===== config.mk =====
export PLATFORM = ihp-sg13g2
export DESIGN_NAME = fp32_addsub_pipe_flat
export DESIGN_NICKNAME = d
export VERILOG_FILES = /design/src/rtl/fp32_addsub_pipe_if.sv /design/src/rtl/fp32_addsub_pipe.sv /design/src/flat_wrapper.sv
export SDC_FILE = /design/constraint.sdc
export NUM_CORES = 1
export LEC_CHECK = 0
export BUFFER_PORTS_ARGS = -buffer_cell sg13g2_buf_1
export CAP_MARGIN = 15
export CELL_PAD_IN_SITES_DETAIL_PLACEMENT = 1
export CELL_PAD_IN_SITES_GLOBAL_PLACEMENT = 1
export CORE_MARGIN = 20
export CORE_UTILIZATION = 23
export CTS_CLUSTER_DIAMETER = 30
export CTS_CLUSTER_SIZE = 8
export DETAILED_ROUTE_END_ITERATION = 16
export PLACE_DENSITY_LB_ADDON = 0.1
export SYNTH_ARGS = -nofsm -noshare
export SYNTH_HDL_FRONTEND = slang
export SYNTH_SLANG_ARGS = --single-unit

===== constraint.sdc =====
create_clock -name clk -period 7.55 [get_ports clk]
set_clock_uncertainty 0.1 [all_clocks]
set_input_delay 1.8875 -clock clk [delete_from_list [all_inputs] [get_ports clk]]
set_output_delay 1.8875 -clock clk [all_outputs]
set_load 0.05 [all_outputs]

===== src/rtl/fp32_addsub_pipe_if.sv =====
// rtl/fp32_addsub_pipe_if.sv - valid/ready beat interface for the pipelined fp32 add/sub
interface fp32_addsub_pipe_if #(
    parameter int LANES = 1,
    parameter int TAG_W = 8
);
    logic                in_valid;
    logic                in_ready;
    logic [32*LANES-1:0] in_a;
    logic [32*LANES-1:0] in_b;
    logic [LANES-1:0]    in_sub;
    logic [TAG_W-1:0]    in_tag;
    logic                out_valid;
    logic                out_ready;
    logic [32*LANES-1:0] out_data;
    logic [TAG_W-1:0]    out_tag;

    modport master (
        output in_valid, in_a, in_b, in_sub, in_tag, out_ready,
        input  in_ready, out_valid, out_data, out_tag
    );

    modport slave (
        input  in_valid, in_a, in_b, in_sub, in_tag, out_ready,
        output in_ready, out_valid, out_data, out_tag
    );
endinterface


===== src/rtl/fp32_addsub_pipe.sv =====
// rtl/fp32_addsub_pipe.sv - 4-stage multi-lane IEEE-754 binary32 add/subtract, FTZ, RNE
module fp32_addsub_pipe #(
    parameter int LANES = 1,
    parameter int TAG_W = 8
) (
    input logic               clk,
    input logic               rst,
    fp32_addsub_pipe_if.slave bus
);

    function automatic logic [4:0] lzc27(input logic [26:0] v);
        lzc27 = 5'd27;
        for (int k = 0; k < 27; k++) begin
            if (v[k]) lzc27 = 5'(26 - k);
        end
    endfunction

    logic                v1, v2, v3, v4;
    logic [TAG_W-1:0]    tag1, tag2, tag3, tag4;
    logic                advance;
    logic [32*LANES-1:0] data4;

    // All stages move in lockstep; a stalled output freezes the whole pipe.
    assign advance       = !v4 || bus.out_ready;
    assign bus.in_ready  = advance;
    assign bus.out_valid = v4;
    assign bus.out_tag   = tag4;
    assign bus.out_data  = data4;

    always_ff @(posedge clk) begin
        if (rst) begin
            v1   <= 1'b0;
            v2   <= 1'b0;
            v3   <= 1'b0;
            v4   <= 1'b0;
            tag1 <= '0;
            tag2 <= '0;
            tag3 <= '0;
            tag4 <= '0;
        end else if (advance) begin
            v1   <= bus.in_valid;
            v2   <= v1;
            v3   <= v2;
            v4   <= v3;
            tag1 <= bus.in_tag;
            tag2 <= tag1;
            tag3 <= tag2;
            tag4 <= tag3;
        end
    end

    for (genvar i = 0; i < LANES; i++) begin : g_lane
        logic [31:0] a, b;
        logic        sb_eff, a_nan, b_nan, a_inf, b_inf, a_big;
        logic        nan0, inf0, inf_sign0;
        logic [30:0] a_mag, b_mag, mag_l, mag_s;

        logic        s1_sign_l, s1_sign_s, s1_nan, s1_inf, s1_inf_sign;
        logic [7:0]  s1_exp_l, s1_exp_s;
        logic [23:0] s1_man_l, s1_man_s;

        logic [7:0]  diff;
        logic [4:0]  shamt;
        logic [53:0] wide;
        logic [26:0] man_s_al;

        logic        s2_sign, s2_sub, s2_nan, s2_inf, s2_inf_sign;
        logic [7:0]  s2_exp;
        logic [26:0] s2_man_l, s2_man_s;

        logic [27:0]       sum;
        logic [4:0]        lz;
        logic [26:0]       norm;
        logic signed [9:0] exp_n;

        logic              s3_sign, s3_zero, s3_nan, s3_inf, s3_inf_sign;
        logic signed [9:0] s3_exp;
        logic [26:0]       s3_norm;

        logic              rnd_up;
        logic [24:0]       mant;
        logic signed [9:0] exp_r;
        logic [31:0]       res, s4_res;

        assign a = bus.in_a[32*i +: 32];
        assign b = bus.in_b[32*i +: 32];
        assign data4[32*i +: 32] = s4_res;

        // Stage 1: classify, flush subnormals, order operands by magnitude.
        always_comb begin
            sb_eff    = b[31] ^ bus.in_sub[i];
            a_nan     = (a[30:23] == 8'hFF) && (a[22:0] != 23'd0);
            b_nan     = (b[30:23] == 8'hFF) && (b[22:0] != 23'd0);
            a_inf     = (a[30:23] == 8'hFF) && (a[22:0] == 23'd0);
            b_inf     = (b[30:23] == 8'hFF) && (b[22:0] == 23'd0);
            a_mag     = (a[30:23] == 8'd0) ? 31'd0 : a[30:0];
            b_mag     = (b[30:23] == 8'd0) ? 31'd0 : b[30:0];
            a_big     = a_mag >= b_mag;
            mag_l     = a_big ? a_mag : b_mag;
            mag_s     = a_big ? b_mag : a_mag;
            nan0      = a_nan || b_nan || (a_inf && b_inf && (a[31] != sb_eff));
            inf0      = a_inf || b_inf;
            inf_sign0 = a_inf ? a[31] : sb_eff;
        end

        // Stage 2: align the smaller operand; anything shifted out folds into sticky.
        always_comb begin
            diff     = s1_exp_l - s1_exp_s;
            shamt    = (diff > 8'd27) ? 5'd27 : diff[4:0];
            wide     = {s1_man_s, 30'd0} >> shamt;
            man_s_al = {wide[53:28], wide[27] | (|wide[26:0])};
        end

        // Stage 3: magnitude add/sub then normalise so the hidden bit sits at bit 26.
        always_comb begin
            sum = s2_sub ? ({1'b0, s2_man_l} - {1'b0, s2_man_s})
                         : ({1'b0, s2_man_l} + {1'b0, s2_man_s});
            lz  = lzc27(sum[26:0]);
            if (sum[27]) begin
                norm  = {sum[27:2], sum[1] | sum[0]};
                exp_n = $signed({2'b00, s2_exp}) + 10'sd1;
            end else begin
                norm  = sum[26:0] << lz;
                exp_n = $signed({2'b00, s2_exp}) - $signed({5'd0, lz});
            end
        end

        // Stage 4: round to nearest even and resolve specials/overflow/underflow.
        always_comb begin
            rnd_up = s3_norm[2] & (s3_norm[1] | s3_norm[0] | s3_norm[3]);
            mant   = {1'b0, s3_norm[26:3]} + {24'd0, rnd_up};
            exp_r  = s3_exp + (mant[24] ? 10'sd1 : 10'sd0);
            if (s3_nan)
                res = 32'h7FC0_0000;
            else if (s3_inf)
                res = {s3_inf_sign, 8'hFF, 23'd0};
            else if (s3_zero || exp_r <= 10'sd0)
                res = {s3_sign, 31'd0};
            else if (exp_r >= 10'sd255)
                res = {s3_sign, 8'hFF, 23'd0};
            else
                res = {s3_sign, exp_r[7:0], mant[24] ? mant[23:1] : mant[22:0]};
        end

        always_ff @(posedge clk) begin
            if (rst)
                s4_res <= '0;
            else if (advance)
                s4_res <= res;

            if (advance) begin
                s1_sign_l   <= a_big ? a[31] : sb_eff;
                s1_sign_s   <= a_big ? sb_eff : a[31];
                s1_exp_l    <= mag_l[30:23];
                s1_exp_s    <= mag_s[30:23];
                s1_man_l    <= {mag_l[30:23] != 8'd0, mag_l[22:0]};
                s1_man_s    <= {mag_s[30:23] != 8'd0, mag_s[22:0]};
                s1_nan      <= nan0;
                s1_inf      <= inf0;
                s1_inf_sign <= inf_sign0;

                s2_sign     <= s1_sign_l;
                s2_sub      <= s1_sign_l ^ s1_sign_s;
                s2_exp      <= s1_exp_l;
                s2_man_l    <= {s1_man_l, 3'b000};
                s2_man_s    <= man_s_al;
                s2_nan      <= s1_nan;
                s2_inf      <= s1_inf;
                s2_inf_sign <= s1_inf_sign;

                s3_zero     <= (sum == 28'd0);
                s3_sign     <= (sum == 28'd0) ? (s2_sign & ~s2_sub) : s2_sign;
                s3_exp      <= exp_n;
                s3_norm     <= norm;
                s3_nan      <= s2_nan;
                s3_inf      <= s2_inf;
                s3_inf_sign <= s2_inf_sign;
            end
        end
    end

endmodule


===== src/flat_wrapper.sv =====
// flat-port wrapper written by rule: the top's interface ports become plain ports
module fp32_addsub_pipe_flat 
#(
    parameter int LANES = 1,
    parameter int TAG_W = 8
)
  (clk, rst, bus_in_valid, bus_in_a, bus_in_b, bus_in_sub, bus_in_tag, bus_out_ready, bus_in_ready, bus_out_valid, bus_out_data, bus_out_tag);
  fp32_addsub_pipe_if #(.LANES(LANES), .TAG_W(TAG_W)) bus_i ();
  input logic clk;
  input logic rst;
  input wire logic [$bits(bus_i.in_valid)-1:0] bus_in_valid;
  input wire logic [$bits(bus_i.in_a)-1:0] bus_in_a;
  input wire logic [$bits(bus_i.in_b)-1:0] bus_in_b;
  input wire logic [$bits(bus_i.in_sub)-1:0] bus_in_sub;
  input wire logic [$bits(bus_i.in_tag)-1:0] bus_in_tag;
  input wire logic [$bits(bus_i.out_ready)-1:0] bus_out_ready;
  output wire logic [$bits(bus_i.in_ready)-1:0] bus_in_ready;
  output wire logic [$bits(bus_i.out_valid)-1:0] bus_out_valid;
  output wire logic [$bits(bus_i.out_data)-1:0] bus_out_data;
  output wire logic [$bits(bus_i.out_tag)-1:0] bus_out_tag;
  assign bus_i.in_valid = bus_in_valid;
  assign bus_i.in_a = bus_in_a;
  assign bus_i.in_b = bus_in_b;
  assign bus_i.in_sub = bus_in_sub;
  assign bus_i.in_tag = bus_in_tag;
  assign bus_i.out_ready = bus_out_ready;
  assign bus_in_ready = bus_i.in_ready;
  assign bus_out_valid = bus_i.out_valid;
  assign bus_out_data = bus_i.out_data;
  assign bus_out_tag = bus_i.out_tag;
  fp32_addsub_pipe #(.LANES(LANES), .TAG_W(TAG_W)) u_core (.clk(clk), .rst(rst), .bus(bus_i));
endmodule

==> results of run 1 <==
registers in the layout, summed over array words and instances (netlist names), 8 cells and up:
signal / flops
u_core.bus.out_data: 32
u_core.g_lane.s2_man_s: 27
u_core.g_lane.s3_norm: 27
u_core.g_lane.s1_man_l: 24
u_core.g_lane.s1_man_s: 24
u_core.g_lane.s2_man_l: 24
u_core.g_lane.s3_exp: 10
u_core.bus.out_tag: 8
u_core.g_lane.s1_exp_l: 8
u_core.g_lane.s1_exp_s: 8
u_core.g_lane.s2_exp: 8
u_core.tag1: 8
u_core.tag2: 8
u_core.tag3: 8
per-stage QoR:
step / power (mW) / hold slack [ns]
finish: 6.77 / 0.176
global route: 7.08 / 0.194
CTS: 6.84 / 0.183
detailed placement: 3.50 / 0.177
global placement: 3.49 / 0.171
floorplan: 3.17 / 0.162
area by class of cell:
type	instances	share of cell area, %
Multi-Input combinational cell	2005	47.9
Sequential cell	243	27.0
Clock buffer	133	13.5
Timing Repair Buffer	325	5.36
Tie cell	243	4.01
Inverter	97	1.20
Clock inverter	68	0.931
power breakdown:
| group | internal (mW) | switching, mW |
|---|---|---|
| sequential | 1.99 | 0.126 |
| clock | 2.53 | 0.772 |
| combinational | 0.515 | 0.830 |
cells by family (layout without fill, tap and decap cells):
family | after synthesis | in the layout
AOI/OAI and AO/OA | 650 | 650
other | 1 | 243
buffers and inverters | 427 | 623
DFF | 243 | 243
muxes | 200 | 200
xor gates and xnor gates | 106 | 106
and+or+nand+nor | 1049 | 1049
cells in the mapped netlist (all sizes together), types with 18 or more instances:
| library cell | n | area share (%) |
|---|---|---|
| buf | 330 | 8.7 |
| inv | 97 | 1.4 |
| nand2b | 58 | 1.4 |
| nor3 | 61 | 1.5 |
| nand3 | 74 | 1.8 |
| or3 | 20 | 0.69 |
| dfrbpq | 243 | 32 |
| a221oi | 49 | 1.9 |
| a21o | 43 | 1.5 |
| nand4 | 39 | 1.2 |
| a21oi | 215 | 5.4 |
| nor2 | 202 | 4.0 |
| xnor2 | 45 | 1.8 |
| and2 | 41 | 1.0 |
| or2 | 34 | 0.84 |
| and3 | 21 | 0.73 |
| nor4 | 43 | 1.5 |
| o21ai | 270 | 6.7 |
| mux4 | 20 | 2.1 |
| mux2 | 180 | 8.9 |
| nand2 | 381 | 7.6 |
| a22oi | 73 | 2.2 |
| nor2b | 37 | 0.92 |
| and4 | 18 | 0.71 |
| xor2 | 61 | 2.4 |
path summary, 6_finish.rpt:
| kind | slack (ns) | endpoint | from |
|---|---|---|---|
| setup / recovery | 2.25 | u_core.g_lane[0].s1_man_l[8] | bus_in_a[29] |
| hold reg to reg | 0.18 | u_core.bus.out_data[5] | u_core.bus.out_data[5] |
| setup reg to reg | 2.38 | u_core.g_lane[0].s3_norm[25] | u_core.g_lane[0].s2_man_l[12] |
| hold / removal | 0.18 | u_core.bus.out_data[5] | u_core.bus.out_data[5] |
layer usage:
layer   GRT usage, %  vias to the layer above  part of all wire (%)
Metal1             -                     9981                     -
Metal2          15.8                     8898                    53
Metal3          10.7                      208                    45
Metal4        0.0687                        0                   1.6
Metal5             0                        -                     0
worst max-delay path: stages:
cell and delay, ns:
buf_1 0.12, nor4_1 0.32, nand3b_1 0.51, buf_1 0.22
nand2_1 0.10, a22oi_1 0.08, inv_1 0.04, o21ai_1 0.08
a22oi_1 0.12, a21oi_1 0.09, a22oi_1 0.11, nor2_1 0.07
a22oi_1 0.09, o21ai_1 0.07, a21o_1 0.14, a21oi_1 0.30
buf_1 0.26, buf_1 0.23, buf_1 0.25, mux2_1 0.22
o21ai_1 0.09
==> impl_metrics.tcl, run 1 <==
set metrics [dict create \
    status "complete, but fails checks" \
    violations "fanout limit" \
    p_leak_nw 7150 \
    n_antenna_cell 0 \
    endpoint_kind "flop" \
    synth_seq_cells 243 \
    finalCritPeriodShare_pct 70.3 \
    gp_congestion 0.511 \
    num_rows 105 \
    wl_per_cell_um 31.3 \
    r2r_cells 21 \
    synth.mux.area_fraction_pct 11.0 \
    routed_via_density 6.13 \
    setup_violations 0 \
    seq_area_um2 11900 \
    ys_seq_area_share_pct 32.4 \
    setup_ws_ns 2.25 \
    cts_hold_buf 0 \
    drt-initial-drc-count 891 \
    drv_fanout 1 \
    layout_min_cycle_time_ns 5.30 \
    grt_overflow 0 \
    hold_depth 2 \
    crit_fanout 8 \
    grt_pass1_vias 20600 \
    slew_violations 0 \
    htreeDepth 4 \
    clk_pin_slew_ns 0.02 \
    drt_pass1_iterations 4 \
    final_common_cell "nand2_1" \
    place_inst 2913 \
    synth_xor_area_share_pct 4.19 \
    synthSimpleGateAreaFrac_pct 24.6 \
    place_ws_ns 1.85 \
    grt_antenna_before_repair 0 \
    routed_wl_um 97500 \
    cts-root-buf "buf_16" \
    tightest_slew_ns 0.785 \
    wl_metal3_um 44200 \
    ys.flop_type "dfrbpq_1" \
    required_ns 7.66 \
    netlist_area_um2 36700 \
    nFillCells 11800 \
    die_area_um2 193000 \
    hp-class "flop to flop" \
    die_height_um 440 \
    nWellTaps 0 \
    hold_violations 0 \
    critPathLaunchType "input port" \
    ir_worst_vdd_mv 3.30 \
    fin_nets 3106 \
    synth_comb_area_leader "simple AND/OR/NAND/NOR gates" \
    ctsLongestPathBuffers 3 \
    port_buffers 118 \
    grt_max_degree 17 \
    dp_hpwl_um 80900 \
    dr_wl_metal4_um 1570 \
    yosysUniqueCellTypes 41 \
    timing.fmax_mhz 189 \
    core_area_um2 159000 \
    tns_ns 0 \
    die_x_um 440 \
    wl_metal2_um 51700 \
    io_pins 119 \
    area_growth_pct 19.8 \
    multi_input_area_um2 21100 \
    drive_gt1_share_pct 5.97 \
    cts_tree "done" \
    grt_pass1_wl_um 148000 \
    stdcell_count 3114 \
    worstSkewPairLatency_ns 0.35 \
    drv_cap 0 \
    postSynthAreaPerCell_um2 13.7 \
    yosys_warnings 1 \
    cts_sinks 243 \
    start_util_pct 23.2 \
    vias 19100 \
    drc 0 \
    post_cts_resized 0 \
    utilization_pct 27.8 \
    syn_inst 2676 \
    cts_inserted_buffers 114 \
    power_per_cell_area_nw_per_um2 154 \
    final_cell_mix "nand2_1, buf_1, o21ai_1" \
    crit_arrival_ns 5.41 \
    postCtsSetupRepairBufs 0 \
    synth_compound_area_share_pct 17.6 \
    rsz0062_at_grt "no" \
    post-route-cell-area_um2 44000 \
    relSlewSlack_pct 68.7 \
    path_class "input port to flop" \
    placedInstanceArea_um2 37700 \
    grtUsageTotal_pct 6.50 \
    ant_nets 0 \
]
Power figures use the tool's default switching activity.
==> run 2, diff against run 1 <==
- clock period: 7.55 -> 5.5 ns (I/O delays scaled with it)
==> run 2 against run 1 <==
  * The run still ends with fanout limit unresolved
  * Total power grew 38%
  * Final cell count up 0.48%
  * Register-to-register slack got worse by 1.3 ns
  * Via count grew 0.61%
  * Sequential share of layout area is 0.089 points lower
  * Critical path depth shrank 1
  * Combinational power grew 38%
  * Sequential cell count is the same
  * Cell area rose by 0.33%
  * Hold slack about the same
  * Critical path type is now flop to flop
==> impl_metrics.tcl, run 2 (same netlist as run 1, synthesis figures left out) <==
set metrics [dict create \
    status "complete, but fails checks" \
    violations "fanout limit" \
    hold_depth 2 \
    rr_endpoint "u_core.g_lane[0].s3_exp[4]" \
    nWellTaps 0 \
    drc 0 \
    io_pins 119 \
    timing.fmax_mhz 225 \
    cts_sinks 243 \
    cts-root-buf "buf_16" \
    postCtsSetupRepairBufs 0 \
    wl_per_cell_um 31.5 \
    routed.top_layer "Metal5" \
    grt_antenna_before_repair 1 \
    layout_min_cycle_time_ns 4.44 \
    routed_wl_um 98600 \
    endpoint_kind "flop" \
    final_cell_mix "nand2_1, buf_1, o21ai_1" \
    place_ws_ns 0.776 \
    hold_path_end "u_core.bus.out_data[12]" \
    tns_ns 0 \
    die_area_um2 193000 \
    routed_via_density 6.14 \
    post-route-cell-area_um2 44200 \
    hold_violations 0 \
    cts_hold_buf 0 \
    place_inst 2928 \
    gp_congestion 0.509 \
    stdcell_count 3129 \
    drv_fanout 1 \
    grt_pass1_vias 20600 \
    nFillCells 11700 \
    cts_inserted_buffers 117 \
    crit_fanout 8 \
    port_buffers 118 \
    r2r_slack_ns 1.06 \
    slew_violations 0 \
    dr_wl_metal4_um 2200 \
    grtUsageTotal_pct 6.56 \
    crit_path_max_incr_delay_ns 0.47 \
    p_leak_nw 7150 \
    ctsLongestPathBuffers 3 \
    clk_pin_slew_ns 0.02 \
    reg2reg_from "u_core.g_lane[0].s2_man_l[3]" \
    tightest_slew_ns 0.482 \
    slowest_stage "nand4_1" \
    ir_worst_vdd_mv 2.60 \
    placedInstanceArea_um2 37800 \
    worstSkewPairLatency_ns 0.37 \
    largest_reg_flops 32 \
    crit_path_cell_trace "buf_1 > buf_1 > nor2b_1 > o21ai_1 > a21o_1 > a22oi_1 > or3_1 > a22oi_1 > or3_1 > nand3_1 > nor2_1 > nand4_1 > or2_1 > buf_1 > nor2_1 > a21oi_2 > nand2_2 > mux2_2 > and4_1 > or3_1" \
    drive_gt1_share_pct 6.30 \
    relSlewSlack_pct 80.8 \
    crit_arrival_ns 4.59 \
    drv_cap 0 \
    final_common_cell "nand2_1" \
    hp-class "flop to flop" \
    fin_total_pwr_mw 9.31 \
    r2r_cells 20 \
    setup_violations 0 \
    htreeDepth 4 \
    core_area_um2 159000 \
    critPathTopFamily "simple AND/OR/NAND/NOR gates" \
    rsz0062_at_grt "no" \
    setup_ws_ns 1.06 \
    die_x_um 440 \
    drt_pass1_iterations 4 \
    grt_overflow 0 \
    ant_nets 0 \
    num_rows 105 \
    die_height_um 440 \
    grt_max_degree 17 \
    area_growth_pct 20.2 \
    utilization_pct 27.9 \
    required_ns 5.64 \
    wl_metal2_um 52100 \
    critPathLaunchType "flop" \
    cts_tree "done" \
    power_per_cell_area_nw_per_um2 211 \
    fin_nets 3124 \
    path_class "flop to flop" \
    dp_hpwl_um 81900 \
    hold_ws_ns 0.176 \
    hp-start "u_core.bus.out_data[12]" \
    path_buf_inv 3 \
    grt_pass1_wl_um 149000 \
    drt-initial-drc-count 799 \
    finalCritPeriodShare_pct 80.7 \
    n_antenna_cell 0 \
    start_util_pct 23.2 \
    wl_metal3_um 44300 \
    post_cts_resized 0 \
    vias 19200 \
]
==> run 2: cell count changes in the layout (fill, tap and decap cells not counted), sizes merged <==
cell / delta
buf: +14
inv: +1
==> run 2: worst max path at each step <==
stage,from,endpoint,slack (ns),cells after the start
6_report,u_core.g_lane[0].s2_man_l[3],u_core.g_lane[0].s3_exp[4],1.06,20
3_3_place_gp,bus_in_a[29],u_core.g_lane[0].s1_man_s[2],0.84,19
4_1_cts,u_core.g_lane[0].s2_man_l[3],u_core.g_lane[0].s3_exp[3],0.97,19
2_1_floorplan,bus_in_a[29],u_core.g_lane[0].s1_man_s[17],1.67,21
5_1_grt,u_core.g_lane[0].s2_man_s[3],u_core.g_lane[0].s3_exp[6],0.58,18
3_5_place_dp,bus_in_a[29],u_core.g_lane[0].s1_man_s[3],0.78,18
==> run 2: power by group <==
part / switching, mW / internal [mW]
sequential: 0.176 / 2.73
clock: 1.07 / 3.47
combinational: 1.15 / 0.712
total: 2.39 / 6.91
==> run 2: cell type report <==
| class | count | area [um2] | share of cell area [%] |
|---|---|---|---|
| Sequential cell | 243 | 11900 | 27.0 |
| Clock inverter | 69 | 430 | 0.974 |
| Clock buffer | 132 | 5920 | 13.4 |
| Timing Repair Buffer | 340 | 2510 | 5.68 |
| Inverter | 97 | 530 | 1.20 |
| Tie cell | 243 | 1760 | 3.99 |
| Multi-Input combinational cell | 2005 | 21100 | 47.8 |
==> run 2: tightest hold or removal path, cell delays in order, from the launching register on <==
cell,delay (ns)
dfrbpq_1,0.17
nand2_1,0.04
o21ai_1,0.04
==> run 2: per-layer routing <==
layer / up-vias / global-route usage [%]
Metal2: 8870 / 16.0
Metal4: 3 / 0.0472
Metal3: 314 / 10.7
Metal1: 10000 / -
Metal5: - / 0
